Note: the PDK is modified. The flow below ran on ASAP7 with modified .lib files, in which the cells' delays, pin capacitances and power were randomly rescaled. The results are therefore not those of the original ASAP7. The other PDK files (.lef, .gds, wire RC) are unchanged.

$ cat src/rtl/multicycle_control.sv
// multicycle_control
// Finite-state control unit for the multicycle MIPS datapath. Sequences one
// instruction over several cycles through a single shared memory port and
// drives ALUControl (via ALUOp), the PC/IR enables and the register-file
// write path. Moore decode, except for the few outputs that are qualified by
// MemReady or Zero.

module multicycle_control (
  input  logic       clk,
  input  logic       reset,
  input  logic       Run,
  input  logic [5:0] Op,
  input  logic [5:0] Funct,
  input  logic       Zero,
  input  logic       MemReady,
  output logic       IorD,
  output logic       MemRead,
  output logic       MemWrite,
  output logic       IRWrite,
  output logic       PCWrite,
  output logic [1:0] PCSource,
  output logic       ALUSrcA,
  output logic [1:0] ALUSrcB,
  output logic [2:0] ALUOp,
  output logic       RegDst,
  output logic       JalReg,
  output logic [1:0] MemtoReg,
  output logic       RegWrite,
  output logic       InstrDone,
  output logic       IllegalOp,
  output logic [3:0] State
);

  typedef enum logic [3:0] {
    IDLE      = 4'd0,
    FETCH     = 4'd1,
    DECODE    = 4'd2,
    MEM_ADDR  = 4'd3,
    MEM_READ  = 4'd4,
    MEM_WB    = 4'd5,
    MEM_WRITE = 4'd6,
    EXEC_R    = 4'd7,
    WB_R      = 4'd8,
    EXEC_I    = 4'd9,
    WB_I      = 4'd10,
    LUI_WB    = 4'd11,
    BRANCH    = 4'd12,
    JUMP      = 4'd13,
    JAL       = 4'd14,
    JR        = 4'd15
  } state_t;

  localparam logic [5:0] OP_RTYPE = 6'h00;
  localparam logic [5:0] OP_J     = 6'h02;
  localparam logic [5:0] OP_JAL   = 6'h03;
  localparam logic [5:0] OP_BEQ   = 6'h04;
  localparam logic [5:0] OP_BNE   = 6'h05;
  localparam logic [5:0] OP_ADDI  = 6'h08;
  localparam logic [5:0] OP_ORI   = 6'h0D;
  localparam logic [5:0] OP_LUI   = 6'h0F;
  localparam logic [5:0] OP_LW    = 6'h23;
  localparam logic [5:0] OP_SW    = 6'h2B;
  localparam logic [5:0] FN_JR    = 6'h08;

  localparam logic [2:0] ALU_ADD = 3'b000;
  localparam logic [2:0] ALU_SUB = 3'b001;
  localparam logic [2:0] ALU_OR  = 3'b010;
  localparam logic [2:0] ALU_R   = 3'b111;

  state_t state, next_state;

  // Where an instruction ends: fetch the next one if Run is held, else park
  state_t boundary_state;
  assign boundary_state = Run ? FETCH : IDLE;

  assign State = state;

  // State register; the asynchronous reset aborts any access in flight
  always_ff @(posedge clk or negedge reset) begin
    if (!reset) state <= IDLE;
    else        state <= next_state;
  end

  // Next-state logic: opcode dispatch in DECODE, memory waits, boundaries
  always_comb begin
    next_state = state;
    unique case (state)
      IDLE:      next_state = Run ? FETCH : IDLE;
      FETCH:     next_state = MemReady ? DECODE : FETCH;
      DECODE: begin
        case (Op)
          OP_RTYPE:        next_state = (Funct == FN_JR) ? JR : EXEC_R;
          OP_ADDI, OP_ORI: next_state = EXEC_I;
          OP_LUI:          next_state = LUI_WB;
          OP_LW, OP_SW:    next_state = MEM_ADDR;
          OP_BEQ, OP_BNE:  next_state = BRANCH;
          OP_J:            next_state = JUMP;
          OP_JAL:          next_state = JAL;
          default:         next_state = boundary_state;
        endcase
      end
      MEM_ADDR:  next_state = (Op == OP_SW) ? MEM_WRITE : MEM_READ;
      MEM_READ:  next_state = MemReady ? MEM_WB : MEM_READ;
      MEM_WRITE: next_state = MemReady ? boundary_state : MEM_WRITE;
      EXEC_R:    next_state = WB_R;
      EXEC_I:    next_state = WB_I;
      MEM_WB, WB_R, WB_I, LUI_WB, BRANCH, JUMP, JAL, JR:
                 next_state = boundary_state;
      default:   next_state = IDLE;
    endcase
  end

  // Output decode: pure function of state except the MemReady/Zero qualifiers
  always_comb begin
    IorD      = 1'b0;
    MemRead   = 1'b0;
    MemWrite  = 1'b0;
    IRWrite   = 1'b0;
    PCWrite   = 1'b0;
    PCSource  = 2'd0;
    ALUSrcA   = 1'b0;
    ALUSrcB   = 2'd0;
    ALUOp     = ALU_ADD;
    RegDst    = 1'b0;
    JalReg    = 1'b0;
    MemtoReg  = 2'd0;
    RegWrite  = 1'b0;
    InstrDone = 1'b0;
    IllegalOp = 1'b0;
    unique case (state)
      IDLE: ;
      FETCH: begin
        MemRead  = 1'b1;
        ALUSrcB  = 2'd1;
        ALUOp    = ALU_ADD;
        PCSource = 2'd0;
        IRWrite  = MemReady;
        PCWrite  = MemReady;
      end
      DECODE: begin
        ALUSrcB = 2'd3;
        ALUOp   = ALU_ADD;
        case (Op)
          OP_RTYPE, OP_ADDI, OP_ORI, OP_LUI, OP_LW, OP_SW,
          OP_BEQ, OP_BNE, OP_J, OP_JAL: ;
          default: begin
            IllegalOp = 1'b1;
            InstrDone = 1'b1;
          end
        endcase
      end
      MEM_ADDR: begin
        ALUSrcA = 1'b1;
        ALUSrcB = 2'd2;
        ALUOp   = ALU_ADD;
      end
      MEM_READ: begin
        IorD    = 1'b1;
        MemRead = 1'b1;
      end
      MEM_WB: begin
        MemtoReg  = 2'd1;
        RegWrite  = 1'b1;
        InstrDone = 1'b1;
      end
      MEM_WRITE: begin
        IorD      = 1'b1;
        MemWrite  = 1'b1;
        InstrDone = MemReady;
      end
      EXEC_R: begin
        ALUSrcA = 1'b1;
        ALUOp   = ALU_R;
      end
      WB_R: begin
        RegDst    = 1'b1;
        RegWrite  = 1'b1;
        InstrDone = 1'b1;
      end
      EXEC_I: begin
        ALUSrcA = 1'b1;
        ALUSrcB = 2'd2;
        ALUOp   = (Op == OP_ORI) ? ALU_OR : ALU_ADD;
      end
      WB_I: begin
        RegWrite  = 1'b1;
        InstrDone = 1'b1;
      end
      LUI_WB: begin
        MemtoReg  = 2'd3;
        RegWrite  = 1'b1;
        InstrDone = 1'b1;
      end
      BRANCH: begin
        ALUSrcA   = 1'b1;
        ALUOp     = ALU_SUB;
        PCSource  = 2'd1;
        PCWrite   = ((Op == OP_BEQ) && Zero) || ((Op == OP_BNE) && !Zero);
        InstrDone = 1'b1;
      end
      JUMP: begin
        PCSource  = 2'd2;
        PCWrite   = 1'b1;
        InstrDone = 1'b1;
      end
      JAL: begin
        PCSource  = 2'd2;
        PCWrite   = 1'b1;
        RegWrite  = 1'b1;
        JalReg    = 1'b1;
        MemtoReg  = 2'd2;
        InstrDone = 1'b1;
      end
      JR: begin
        PCSource  = 2'd3;
        PCWrite   = 1'b1;
        InstrDone = 1'b1;
      end
      default: ;
    endcase
  end

endmodule

$ cat config.mk
export PLATFORM = asap7
export DESIGN_NAME = multicycle_control
export DESIGN_NICKNAME = d
export VERILOG_FILES = /design/src/rtl/multicycle_control.sv
export SDC_FILE = /design/constraint.sdc
export NUM_CORES = 1
export LEC_CHECK = 0
export BC_NLDM_LIB_FILES = /design/modified/asap7sc7p5t_AO_RVT_FF_nldm_211120.lib /design/modified/asap7sc7p5t_INVBUF_RVT_FF_nldm_220122.lib /design/modified/asap7sc7p5t_OA_RVT_FF_nldm_211120.lib /design/modified/asap7sc7p5t_SIMPLE_RVT_FF_nldm_211120.lib /design/modified/asap7sc7p5t_SEQ_RVT_FF_nldm_220123.lib
export BUFFER_PORTS_ARGS = -buffer_cell BUFx2_ASAP7_75t_R
export CORE_UTILIZATION = 30
export CORNER = BC
export DETAILED_ROUTE_END_ITERATION = 8
export GPL_ROUTABILITY_DRIVEN = 1
export GPL_TIMING_DRIVEN = 0
export PLACE_DENSITY_LB_ADDON = 0.05
export SETUP_SLACK_MARGIN = 50.0
export SLEW_MARGIN = 20
export SYNTH_ARGS = -nofsm -noshare
export SYNTH_HDL_FRONTEND = slang
export SYNTH_SLANG_ARGS = --single-unit
$ cat constraint.sdc
# times in ps, capacitances in fF
create_clock -name clk -period 485 [get_ports clk]
set_input_delay 24.25 -clock clk [delete_from_list [all_inputs] [get_ports clk]]
set_output_delay 24.25 -clock clk [all_outputs]
set_load 2 [all_outputs]
$ cat asap7_excerpts/config.mk
# Some lines of asap7/config.mk
# A value set with ?= is a default, which the design's own settings replace.
export DONT_USE_CELLS          = *x1p*_ASAP7* *xp*_ASAP7*
export DONT_USE_CELLS          += SDF* ICG*
export PLACE_DENSITY ?= 0.60
export MIN_ROUTING_LAYER       ?= M2
export MIN_CLK_ROUTING_LAYER   ?= M4
export MAX_ROUTING_LAYER       ?= M7
$ cat asap7_excerpts/tech.lef
# Some lines of asap7/lef/asap7_tech_1x_201209.lef
LAYER M2
  TYPE ROUTING ;
  DIRECTION HORIZONTAL ;
  WIDTH 0.018 ;
  PITCH 0.045 0.036 ;
END M2
LAYER M3
  TYPE ROUTING ;
  DIRECTION VERTICAL ;
  PITCH 0.036 ;
  WIDTH 0.018 ;
END M3
LAYER M4
  TYPE ROUTING ;
  DIRECTION HORIZONTAL ;
  PITCH 0.048 ;
  WIDTH 0.024 ;
END M4
LAYER M5
  TYPE ROUTING ;
  DIRECTION VERTICAL ;
  PITCH 0.048 ;
  WIDTH 0.024 ;
END M5
LAYER M6
  TYPE ROUTING ;
  DIRECTION HORIZONTAL ;
  PITCH 0.064 ;
  WIDTH 0.032 ;
END M6
LAYER M7
  TYPE ROUTING ;
  DIRECTION VERTICAL ;
  PITCH 0.064 ;
  WIDTH 0.032 ;
  TYPE ROUTING ;
  DIRECTION VERTICAL ;
END M7
# Some lines of asap7/lef/asap7sc7p5t_28_R_1x_220121a.lef
SITE asap7sc7p5t
  CLASS CORE ;
  SIZE 0.054 BY 0.270 ;
END asap7sc7p5t
$ cat asap7_excerpts/setRC.tcl
# Some lines of asap7/setRC.tcl
# Resistance in kohm and capacitance in fF, per um of wire. Final timing uses extracted values instead.
set_layer_rc -layer M2 -resistance 4.62311E-02 -capacitance 1.84542E-01
set_layer_rc -layer M3 -resistance 3.63251E-02 -capacitance 1.53955E-01
set_layer_rc -layer M4 -resistance 2.03083E-02 -capacitance 1.89434E-01
set_layer_rc -layer M5 -resistance 1.93005E-02 -capacitance 1.71593E-01
set_layer_rc -layer M6 -resistance 1.18619E-02 -capacitance 1.76146E-01
set_layer_rc -layer M7 -resistance 1.25311E-02 -capacitance 1.47030E-01
set_wire_rc -signal -resistance 3.23151E-02 -capacitance 1.73323E-01
set_wire_rc -clock -resistance 5.13971E-02 -capacitance 1.44549E-01
$ cat asap7_excerpts/modified/cells.lib
/* modified .lib (not the original values) */
/* An excerpt, not the whole library; the values are the modified ones that the flow read. It holds,
   for a selection of cell families, the type with the most instances after synthesis of run 1. It
   also covers part of the worst setup path after layout of run 1. Some of that path's arcs have
   their delay table, with only the index points near the path's slews and loads. Further tables are
   examples, with their first few index points only. All files have the units and conditions of the
   first. Everything else is left out. */
/* /design/modified/asap7sc7p5t_AO_RVT_FF_nldm_211120.lib (modified) */
library (asap7sc7p5t_AO_RVT_FF_nldm_211120) {
  delay_model : table_lookup;
  capacitive_load_unit (1,ff);
  leakage_power_unit : "1pW";
  time_unit : "1ps";
  voltage_unit : "1V";
  nom_voltage : 0.77;
  lu_table_template (delay_template_7x7_x1) {
    variable_1 : input_net_transition;
    variable_2 : total_output_net_capacitance;
  }
  power_lut_template (power_template_7x7_x1) {
    variable_1 : input_transition_time;
    variable_2 : total_output_net_capacitance;
  }
  cell (AO21x1_ASAP7_75t_R) {
    area : 0.08748;
    leakage_power () {
      value : 105.799;
    }
    pin (Y) {
      direction : output;
      function : "(A1 * A2) + (B)";
      timing () {
        related_pin : "A1";
        timing_sense : positive_unate;
        timing_type : combinational;
        cell_rise (delay_template_7x7_x1) {
          index_1 ("5, 10, 20");
          index_2 ("0.72, 1.44, 2.88");
          values ( \
            "13.6591, 16.1789, 20.6923", \
            "14.6317, 17.1556, 21.663", \
            "16.242, 18.8121, 23.3674" \
          );
        }
      }
      internal_power () {
        related_pin : "B";
        when : "(!A1 * !A2)";
        rise_power (power_template_7x7_x1) {
          index_1 ("5, 10, 20");
          index_2 ("0.72, 1.44");
          values ( \
            "0.113352, 0.118685", \
            "0.10791, 0.112298", \
            "0.104723, 0.1087" \
          );
        }
      }
    }
    pin (A1) {
      direction : input;
      capacitance : 0.458806;
    }
    pin (A2) {
      direction : input;
      capacitance : 0.469288;
    }
    pin (B) {
      direction : input;
      capacitance : 0.469503;
    }
  }
}
/* /design/modified/asap7sc7p5t_INVBUF_RVT_FF_nldm_220122.lib (modified) */
library (asap7sc7p5t_INVBUF_RVT_FF_nldm_211120) {
  lu_table_template (delay_template_7x7_x1) {
    variable_1 : input_net_transition;
    variable_2 : total_output_net_capacitance;
  }
  cell (BUFx2_ASAP7_75t_R) {
    area : 0.0729;
    leakage_power () {
      value : 126.119;
    }
    pin (Y) {
      direction : output;
      function : "A";
      timing () {
        related_pin : "A";
        timing_sense : positive_unate;
        timing_type : combinational;
        cell_rise (delay_template_7x7_x1) {
          index_1 ("5, 10, 20");
          index_2 ("1.44, 2.88");
          values ( \
            "10.7797, 12.7225", \
            "12.075, 14.0128", \
            "14.3705, 16.2962" \
          );
        }
      }
    }
    pin (A) {
      direction : input;
      capacitance : 0.646287;
    }
  }
  cell (INVx1_ASAP7_75t_R) {
    area : 0.04374;
    leakage_power () {
      value : 29.0284;
    }
    pin (Y) {
      direction : output;
      function : "!A";
    }
    pin (A) {
      direction : input;
      capacitance : 0.60167;
    }
  }
  cell (INVx2_ASAP7_75t_R) {
    area : 0.05832;
    pin (Y) {
      direction : output;
      function : "!A";
      timing () {
        related_pin : "A";
        timing_sense : negative_unate;
        timing_type : combinational;
        cell_rise (delay_template_7x7_x1) {
          index_1 ("20, 40, 80, 160");
          index_2 ("2.88, 5.76, 11.52");
          values ( \
            "13.7407, 19.3235, 28.6321", \
            "18.2403, 25.8153, 37.0189", \
            "24.6003, 34.6884, 49.8462", \
            "33.4274, 47.0753, 67.5688" \
          );
        }
      }
    }
    pin (A) {
      direction : input;
      capacitance : 1.162;
    }
  }
}
/* /design/modified/asap7sc7p5t_OA_RVT_FF_nldm_211120.lib (modified) */
library (asap7sc7p5t_OA_RVT_FF_nldm_211120) {
  lu_table_template (delay_template_7x7_x1) {
    variable_1 : input_net_transition;
    variable_2 : total_output_net_capacitance;
  }
  cell (OA21x2_ASAP7_75t_R) {
    area : 0.10206;
    leakage_power () {
      value : 156.279;
    }
    pin (Y) {
      direction : output;
      function : "(A1 * B) + (A2 * B)";
      timing () {
        related_pin : "A2";
        timing_sense : positive_unate;
        timing_type : combinational;
        cell_rise (delay_template_7x7_x1) {
          index_1 ("5, 10, 20, 40");
          index_2 ("1.44, 2.88, 5.76");
          values ( \
            "12.4757, 14.558, 18.1423", \
            "13.6059, 15.6879, 19.2681", \
            "15.8414, 17.918, 21.4998", \
            "18.8999, 21.0306, 24.6686" \
          );
        }
      }
    }
    pin (A1) {
      direction : input;
      capacitance : 0.69256;
    }
    pin (A2) {
      direction : input;
      capacitance : 0.726309;
    }
    pin (B) {
      direction : input;
      capacitance : 0.71268;
    }
  }
}
/* /design/modified/asap7sc7p5t_SIMPLE_RVT_FF_nldm_211120.lib (modified) */
library (asap7sc7p5t_SIMPLE_RVT_FF_nldm_250407) {
  lu_table_template (delay_template_7x7) {
    variable_1 : input_net_transition;
    variable_2 : total_output_net_capacitance;
  }
  power_lut_template (power_template_7x7) {
    variable_1 : input_transition_time;
    variable_2 : total_output_net_capacitance;
  }
  cell (AND2x2_ASAP7_75t_R) {
    area : 0.08748;
    cell_leakage_power : 111.495;
    leakage_power () {
      value : 111.495;
    }
    pin (Y) {
      direction : output;
      function : "(A * B)";
      internal_power () {
        related_pin : "B";
        rise_power (power_template_7x7) {
          index_1 ("5, 10, 20");
          index_2 ("1.44, 2.88");
          values ( \
            "0.415781, 0.429666", \
            "0.409494, 0.421631", \
            "0.401582, 0.409089" \
          );
        }
      }
    }
    pin (A) {
      direction : input;
      capacitance : 0.588148;
    }
    pin (B) {
      direction : input;
      capacitance : 0.600091;
    }
  }
  cell (AND4x1_ASAP7_75t_R) {
    area : 0.10206;
    pin (Y) {
      direction : output;
      function : "(A * B * C * D)";
      timing () {
        related_pin : "D";
        timing_sense : positive_unate;
        timing_type : combinational;
        cell_rise (delay_template_7x7) {
          index_1 ("10, 20, 40");
          index_2 ("0.72, 1.44, 2.88");
          values ( \
            "26.5651, 30.0264, 35.8296", \
            "27.8132, 31.274, 37.0728", \
            "29.5366, 33.083, 38.9773" \
          );
        }
      }
    }
    pin (A) {
      direction : input;
      capacitance : 0.683894;
    }
    pin (B) {
      direction : input;
      capacitance : 0.638413;
    }
    pin (C) {
      direction : input;
      capacitance : 0.636595;
    }
    pin (D) {
      direction : input;
      capacitance : 0.655258;
    }
  }
  cell (NAND2x1_ASAP7_75t_R) {
    area : 0.08748;
    cell_leakage_power : 67.9112;
    leakage_power () {
      value : 67.9112;
    }
    pin (Y) {
      direction : output;
      function : "(!A) + (!B)";
      timing () {
        related_pin : "A";
        timing_sense : negative_unate;
        timing_type : combinational;
        cell_rise (delay_template_7x7) {
          index_1 ("5, 10, 20");
          index_2 ("0.72, 1.44");
          values ( \
            "7.21209, 9.0742", \
            "8.7364, 10.6096", \
            "11.4337, 13.6625" \
          );
        }
      }
    }
    pin (A) {
      direction : input;
      capacitance : 0.917133;
    }
    pin (B) {
      direction : input;
      capacitance : 0.918467;
    }
  }
  cell (NOR2x1_ASAP7_75t_R) {
    area : 0.08748;
    cell_leakage_power : 43.1205;
    leakage_power () {
      value : 43.1205;
    }
    pin (Y) {
      direction : output;
      function : "(!A * !B)";
      timing () {
        related_pin : "A";
        timing_sense : negative_unate;
        timing_type : combinational;
        cell_rise (delay_template_7x7) {
          index_1 ("5, 10, 20");
          index_2 ("0.72, 1.44, 2.88");
          values ( \
            "6.38392, 8.16131, 11.6376", \
            "7.53061, 9.36473, 12.8585", \
            "9.00791, 11.1947, 15.0768" \
          );
        }
      }
    }
    pin (A) {
      direction : input;
      capacitance : 0.795291;
    }
    pin (B) {
      direction : input;
      capacitance : 0.806059;
    }
  }
  cell (OR3x1_ASAP7_75t_R) {
    area : 0.08748;
    cell_leakage_power : 62.6138;
    leakage_power () {
      value : 62.6138;
    }
    pin (Y) {
      direction : output;
      function : "(A) + (B) + (C)";
      timing () {
        related_pin : "A";
        timing_sense : positive_unate;
        timing_type : combinational;
        cell_rise (delay_template_7x7) {
          index_1 ("5, 10");
          index_2 ("0.72, 1.44, 2.88");
          values ( \
            "8.68741, 10.4975, 13.8902", \
            "9.91121, 11.7236, 15.1229" \
          );
        }
      }
    }
    pin (A) {
      direction : input;
      capacitance : 0.627547;
    }
    pin (B) {
      direction : input;
      capacitance : 0.58866;
    }
    pin (C) {
      direction : input;
      capacitance : 0.620417;
    }
  }
  cell (TIEHIx1_ASAP7_75t_R) {
    area : 0.04374;
    cell_leakage_power : 0.709174;
    leakage_power () {
      value : 0.709174;
    }
    pin (H) {
      direction : output;
      function : "1";
    }
  }
  cell (XOR2x2_ASAP7_75t_R) {
    area : 0.16038;
    cell_leakage_power : 268.124;
    leakage_power () {
      value : 268.124;
    }
    pin (Y) {
      direction : output;
      function : "(A * !B) + (!A * B)";
      timing () {
        related_pin : "A";
        timing_sense : non_unate;
        timing_type : combinational;
        cell_rise (delay_template_7x7) {
          index_1 ("5, 10");
          index_2 ("1.44, 2.88");
          values ( \
            "22.7668, 25.3148", \
            "24.2129, 26.765" \
          );
        }
      }
    }
    pin (A) {
      direction : input;
      capacitance : 0.766786;
    }
    pin (B) {
      direction : input;
      capacitance : 0.83294;
    }
  }
}
/* /design/modified/asap7sc7p5t_SEQ_RVT_FF_nldm_220123.lib (modified) */
library (asap7sc7p5t_SEQ_RVT_FF_nldm_220123) {
  lu_table_template (delay_template_7x7) {
    variable_1 : input_net_transition;
    variable_2 : total_output_net_capacitance;
  }
  power_lut_template (passive_power_template_7x1) {
    variable_1 : input_transition_time;
  }
  cell (DFFASRHQNx1_ASAP7_75t_R) {
    area : 0.37908;
    leakage_power () {
      value : 333.674;
    }
    pin (QN) {
      direction : output;
      function : "IQN";
      timing () {
        related_pin : "CLK";
        timing_sense : non_unate;
        timing_type : rising_edge;
        cell_fall (delay_template_7x7) {
          index_1 ("5, 10, 20");
          index_2 ("1.44, 2.88, 5.76");
          values ( \
            "49.3377, 57.0431, 68.7957", \
            "51.213, 58.9193, 70.6684", \
            "54.6242, 62.3409, 74.0906" \
          );
        }
      }
    }
    pin (CLK) {
      direction : input;
      capacitance : 0.558499;
      internal_power () {
        when : "(!D * !RESETN * !SETN * !QN)";
        rise_power (passive_power_template_7x1) {
          index_1 ("5, 10");
          values ( \
            "0.324465, 0.31977" \
          );
        }
      }
    }
    pin (D) {
      direction : input;
      capacitance : 0.692006;
    }
    pin (RESETN) {
      direction : input;
      capacitance : 0.891229;
    }
    pin (SETN) {
      direction : input;
      capacitance : 1.29255;
    }
    ff (IQN,IQNN) {
      clear : "!SETN";
      clocked_on : "CLK";
      next_state : "!D";
      preset : "!RESETN";
    }
  }
}
(results with the modified .lib)
### Cells and area after synthesis of run 1, for the excerpt's cell types

Cells by type
* AND2x2: number 13, total area 1.137 sq um
* AO21x1: number 12, total area 1.050 sq um
* INVx1: number 10, total area 0.437 sq um
* BUFx2: number 9, total area 0.656 sq um
* OA21x2: number 8, total area 0.816 sq um
* NAND2x1: number 7, total area 0.612 sq um
* OR3x1: number 6, total area 0.525 sq um
* NOR2x1: number 5, total area 0.437 sq um
* DFFASRHQNx1: number 4, total area 1.516 sq um
* AND4x1: number 4, total area 0.408 sq um
* XOR2x2: number 3, total area 0.481 sq um
* INVx2: number 3, total area 0.175 sq um
* TIEHIx1: number 1, total area 0.044 sq um
* other types (15): number 37, total area 4.287 sq um
* all cells: number 122, total area 12.583 sq um

### Slew, load and delay along the final worst setup path of run 1

Extracted parasitics: loads include the wires, and delays are computed at the effective capacitance, not at the whole load.

* path type: flip-flop to output port
* launch clock arrival: 21.0 ps

Arcs
* DFFASRHQNx1: timing arc CLK->QN, edge in and out rise->fall, input wire delay 0.0 ps, input transition 5.9 ps, load capacitance 5.73 fF, cell delay 68.7 ps, arrival at the output 89.6 ps
* INVx2: timing arc A->Y, edge in and out fall->rise, input wire delay 0.6 ps, input transition 50.7 ps, load capacitance 5.06 fF, cell delay 26.0 ps, arrival at the output 116.3 ps
* AND2x2: timing arc A->Y, edge in and out rise->rise, input wire delay 0.2 ps, input transition 33.7 ps, load capacitance 4.22 fF, cell delay 28.3 ps, arrival at the output 144.8 ps
* AND4x1: timing arc D->Y, edge in and out rise->rise, input wire delay 0.3 ps, input transition 21.0 ps, load capacitance 0.76 fF, cell delay 28.1 ps, arrival at the output 173.1 ps
* AND4x1: timing arc D->Y, edge in and out rise->rise, input wire delay 0.1 ps, input transition 13.4 ps, load capacitance 0.80 fF, cell delay 27.3 ps, arrival at the output 200.5 ps
* OA21x2: timing arc A2->Y, edge in and out rise->rise, input wire delay 0.1 ps, input transition 13.1 ps, load capacitance 0.91 fF, cell delay 13.5 ps, arrival at the output 214.1 ps
* BUFx2: timing arc A->Y, edge in and out rise->rise, input wire delay 0.1 ps, input transition 6.0 ps, load capacitance 2.36 fF, cell delay 12.2 ps, arrival at the output 226.3 ps

* arrival time: 226.6 ps
* required time: 460.8 ps
* slack: 234.1 ps

(results with the modified .lib)
==> impl_metrics.yaml, run 1 <==
global_route:
  grt_max_degree: 11
  grt_pass1_wl_um: 564
  grt_pass1_vias: 1227
  gr-total-overflow: 0
  grt_usage: 0.0619
pwr:
  p_int_mw: 0.104
  p_sw_mw: 0.0973
  swShare: 0.482
  p_per_area_nw_per_um2: 11700
  seqPwrFrac: 0.128
  power_frac_clock: 0.065
  combPwrFrac: 0.807
  p_leak_nw: 13.9
  ir_worst_vdd_v: 0.00280
setup_path:
  critPathMaxFanout: 7
  cp.required_ps: 461
  start_kind: "register"
  critPathLaunch: "State[3]$_DFF_PN0_"
  rrSetupSlack_ps: 296
  worst_r2r_path_depth: 5
  r2r_start: "State[1]$_DFF_PN0_"
  crit_type: "reg2out"
  r2r-end: "State[0]$_DFF_PN0_"
  worstSetupEndpointType: "primary output"
  crit_arrival_ps: 227
  crit_end: "ALUOp[1]"
synthesis:
  yosysTopAreaCell: "DFFASRHQNx1"
  synthCells: 122
  avgSynthCellArea_um2: 0.103
  yosysWarnings: 1
  yosysSeqAreaShare: 0.121
  synthArstFlopShare: 1.00
  synth_area_um2: 12.6
  ys.flop_type: "DFFASRHQNx1"
  synthTopCellsByArea: "DFFASRHQNx1, AND2x2, AO21x1"
  synth.distinct_cells: 28
  synth_top_area_frac: 0.121
  synth_common_cells: "AND2x2, AO21x1, AND3x1, INVx1, BUFx2"
  synth-seq-cells: 4
  synth_most_common_cell: "AND2x2"
die:
  dieWidth_um: 8.48
  die_y_um: 8.48
  core_um2: 39.9
  rows: 23
  ioPinCount: 41
  die-area_um2: 71.8
  start_util: 0.315
routing:
  route.detailed.drc: 0
  wl_m4_um: 36
  initialDrtViolationCount: 40
  drt_wl_total_um: 344
  vias: 1292
  ant_nets: 0
  m3_length_um: 155
  viasPerCell: 6.04
  routedWlPerCell_um: 1.61
  first_pass_iters: 3
  wl_m2_um: 139
cells_and_area:
  fin_nets: 187
  area_growth_pct: 36.6
  layout-drive-gt1-share: 0.524
  stdcell_count: 214
  final_cell_area_um2: 17.2
  largest_reg_flops: 4
  diodes: 0
placement:
  hpwl_um: 281
  io_buffers: 39
  gp_congestion: 0.474
  place_area_um2: 16.9
  dp.cells: 210
flow_run:
  max_cap_violations: 0
sta:
  totalNegativeSetupSlack_ps: 0
  post-route-period-util: 0.517
  fin_skew_ps: 0.769
  relSlewSlack: 0.815
  period_needed_ps: 251
  rsz0062_at_grt: "false"
  timing.fmax_ghz: 3.99
  setup_viol: 0
  drv_slew: 0
  hold_violations: 0
  worst_pin_slew_ps: 59.3
cts:
  ctsHtreeMaxLevel: 1
  clk_pin_slew_ps: 6
  worstSkewPairLatency_ps: 21
  cts_sinks: 4
  ctsResizeCount: 0
  cts-root-buf: "BUFx2"
  cts_buffer_depth: 2
  cts_tree: "built"
  cts_buffers: 3
worst_hold_path:
  holdCritPathClass: "in2async"
run_status:
  outcome: "finished, final reports clean"
## how the worst min path moves through the flow
| stage | start | to | slack [ps] |
|---|---|---|---|
| after floorplan | reset | State[0]$_DFF_PN0_ | 4 |
| after global placement | reset | State[0]$_DFF_PN0_ | 15 |
| after detailed placement | reset | State[0]$_DFF_PN0_ | 15 |
| after CTS | reset | State[0]$_DFF_PN0_ | 0.4 |
| after global routing | reset | State[2]$_DFF_PN0_ | 0.5 |
| final | reset | State[2]$_DFF_PN0_ | 0.5 |
## power by group through the flow
stage	clock network (mW)	logic, mW	registers, mW
after detailed placement	0	0.163	0.0260
after global placement	0	0.163	0.0260
final	0.0132	0.163	0.0257
after floorplan	0	0.120	0.0248
after global routing	0.0139	0.171	0.0266
after CTS	0.0133	0.164	0.0258
## stage by stage
step	hold WS [ps]	util	worst slack (ps)	power, mW
floorplan	3.63	-	277	0.145
global placement	15.1	0.423	258	0.189
detailed placement	15.2	0.423	257	0.189
CTS	0.398	0.431	234	0.203
global route	0.513	0.431	228	0.212
finish	0.528	0.431	234	0.202
## worst max-delay path, stage by stage (launching register included)
cell         delay (ps)
DFFASRHQNx1          69
INVx2                26
AND2x2               28
AND4x1               28
AND4x1               27
OA21x2               14
BUFx2                12
## metal layers
metal  track usage  vias up  share of wire
M3           0.117       76           0.45
M6               0        0              0
M2           0.147      675           0.40
M4          0.0155       17           0.10
M1               -      524              -
M7               0        -              0
M5          0.0219        0          0.038
## cell type report
type,count,area [um2]
fill,239,22.7
multi-input combinational,93,9.52
timing repair buffer,40,2.92
sequential,4,1.52
tap,46,1.34
buffer,11,0.889
inverter,13,0.612
clock buffer,3,0.219
tie,4,0.175
## what timing repair did
| item | 4_1_cts | 5_1_grt |
|---|---|---|
| setup buffers | 0 | 0 |
| hold buffers | 1 | 0 |
| endpoints found under the hold margin | 4 | 0 |
## layout by cell type (no fill, tap or decap), drive strengths merged, types with 3 or more instances in the layout
| cell type | Yosys | routed |
|---|---|---|
| XOR2 | 3 | 3 |
| TIEHI | 1 | 4 |
| AND2 | 13 | 13 |
| AO21 | 12 | 12 |
| AO32 | 3 | 3 |
| NOR2 | 5 | 5 |
| BUF | 11 | 54 |
| OR4 | 5 | 5 |
| AND4 | 4 | 4 |
| OA21 | 8 | 8 |
| INV | 13 | 13 |
| OR3 | 6 | 6 |
| NAND2 | 7 | 7 |
| OA211 | 3 | 3 |
| AND3 | 11 | 11 |
| AO221 | 3 | 3 |
| DFFASRHQN | 4 | 4 |
## logic make-up after synthesis
| kind of cell | count (synthesis) | synth area share |
|---|---|---|
| flops | 4 | 0.121 |
| buf+inv | 24 | 0.119 |
| other cells | 1 | 0.00348 |
| xor+xnor | 4 | 0.0510 |
| compound gates | 33 | 0.290 |
| simple gates | 56 | 0.416 |
(Power assumes the default switching activity.)
==> run 2: changes to the inputs <==
==> constraint.sdc (replaced) <==
# times in ps, capacitances in fF
create_clock -name clk -period 220 [get_ports clk]
set_input_delay 11 -clock clk [delete_from_list [all_inputs] [get_ports clk]]
set_output_delay 11 -clock clk [all_outputs]
set_load 2 [all_outputs]
(results with the modified .lib)
==> run 2 against run 1 <==
Against the previous run: via count grew 9.8%; global-route usage grew 0.75 points; final cell count grew 13%; flip-flop and latch count is the same; count of clock-buffer cells in the layout is the same; critical path type unchanged; largest cell class unchanged.
==> impl_metrics.yaml, run 2 (synthesis gave the netlist of run 1 again) <==
die:
  dieWidth_um: 8.48
  die-area_um2: 71.8
  die_y_um: 8.48
  core_um2: 39.9
  rows: 23
  ioPinCount: 41
  start_util: 0.315
cts:
  cts_buffers: 3
  cts-root-buf: "BUFx2"
  worstSkewPairLatency_ps: 22
  ctsHtreeMaxLevel: 1
  cts_buffer_depth: 2
  clk_pin_slew_ps: 7
  cts_tree: "built"
  cts_sinks: 4
cells_and_area:
  layout-drive-gt1-share: 0.622
  largest_reg_flops: 4
  diodes: 0
  layout_common_cells: "BUFx3, BUFx2, BUFx6f, AO21x1, AND3x1"
  fin_nets: 215
  final_cell_area_um2: 21.7
  area_growth_pct: 72.6
  final_common_cell: "BUFx3"
pwr:
  ir_worst_vdd_v: 0.00824
  p_per_area_nw_per_um2: 30500
  power_mw: 0.663
  p_leak_nw: 21.6
routing:
  m3_length_um: 196
  ant_nets: 0
  highest_layer: "M5"
  first_pass_iters: 4
  drt_wl_total_um: 390
  initialDrtViolationCount: 18
  route.detailed.drc: 0
  viasPerCell: 5.86
  vias: 1419
  routedWlPerCell_um: 1.61
  wl_m2_um: 139
  wl_m4_um: 38
setup_path:
  crit_type: "reg2out"
  rrSetupSlack_ps: 34
  critPathMaxFanout: 4
  r2r-end: "State[0]$_DFF_PN0_"
  cp.required_ps: 209
  crit_arrival_ps: 187
  start_kind: "register"
  r2r_start: "State[3]$_DFF_PN0_"
  worst_r2r_path_depth: 9
  worstSetupEndpointType: "primary output"
placement:
  io_buffers: 39
  pre_cts_ws_ps: 9.95
  place_area_um2: 17.1
  gp_congestion: 0.492
  hpwl_um: 283
sta:
  drv_slew: 0
  rsz0062_at_grt: "true"
  holdWs_ps: 6.37
  period_needed_ps: 198
  timing.fmax_ghz: 5.05
  setup_viol: 0
  totalNegativeSetupSlack_ps: 0
  worst_pin_slew_ps: 37.3
  relSlewSlack: 0.884
  post-route-period-util: 0.901
  hold_violations: 0
  fin_skew_ps: 1.37
  setup_ws_ps: 21.8
worst_hold_path:
  holdCritPathClass: "in2async"
global_route:
  grt_max_degree: 11
  grt_pass1_wl_um: 634
  gr-total-overflow: 0
  grt_usage: 0.0695
  grt_pass1_vias: 1426
flow_run:
  max_cap_violations: 0
run_status:
  outcome: "finished, final reports clean"
[run 2: cell types whose count changed in the layout (fill, tap and decap cells not counted)]
cell    before  now
BUFx3        1   36
BUFx2       52   31
BUFx6f       1   15
AND2x2      13    6
AND2x4       0    7
AND5x1       2    0
AND5x2       0    2
INVx1       10    8
INVx4        0    2
NOR2x1       5    3
NOR2x2       0    2
[run 2: stage by stage]
stage          utilization  cells
2_1_floorplan            -    125
3_3_place_gp         0.429    210
3_5_place_dp         0.429    210
4_1_cts              0.521    238
5_1_grt              0.544    242
6_report             0.544    242
[run 2: how the worst max path moves through the flow]
stage | start | end | slack, ps
2_1_floorplan | State[3]$_DFF_PN0_ | ALUOp[1] | 29
3_3_place_gp | State[3]$_DFF_PN0_ | ALUOp[1] | 10
6_report | State[0]$_DFF_PN0_ | InstrDone | 22
3_5_place_dp | State[3]$_DFF_PN0_ | ALUOp[1] | 10
5_1_grt | State[3]$_DFF_PN0_ | ALUOp[1] | 18
4_1_cts | State[3]$_DFF_PN0_ | ALUOp[1] | 17
[run 2: worst max-delay path, stage by stage, from the launching register on]
cell,delay [ps]
DFFASRHQNx1,59
INVx2,13
BUFx3,15
AND2x4,18
AO21x1,17
AO222x2,31
BUFx3,12
[run 2: where the power goes]
group / total, mW / leakage [nW] / internal [mW] / switching, mW
logic: 0.586 / 20.7 / 0.333 / 0.254
registers: 0.0472 / 0.751 / 0.0387 / 0.00847
clock network: 0.0298 / 0.189 / 0.0177 / 0.0121
[run 2: layer usage]
metal  global-route usage  vias to the layer above
M7                      0                        -
M4                 0.0214                       19
M3                  0.156                       95
M2                  0.136                      725
M5                 0.0213                        0
M1                      -                      580
M6                      0                        0
[run 2: layout make-up]
type	count	area (um2)
plain buffers	11	1.09
clock buffers	3	0.219
fillers	221	18.2
inverters	13	0.700
multi-input cells	93	10.4
flip-flops and latches	4	1.52
well taps	46	1.34
tie cells	4	0.175
repair buffers	68	6.28
[run 2: timing repair]
action                                  in CTS  in global routing
hold buffers                                 3                  0
endpoints found under the hold margin        4                  0
gates resized for setup                     39                 13
pin swaps                                   18                 10
endpoints found under the setup margin      24                 22
cloned                                       1                  0
setup buffers                               21                  4
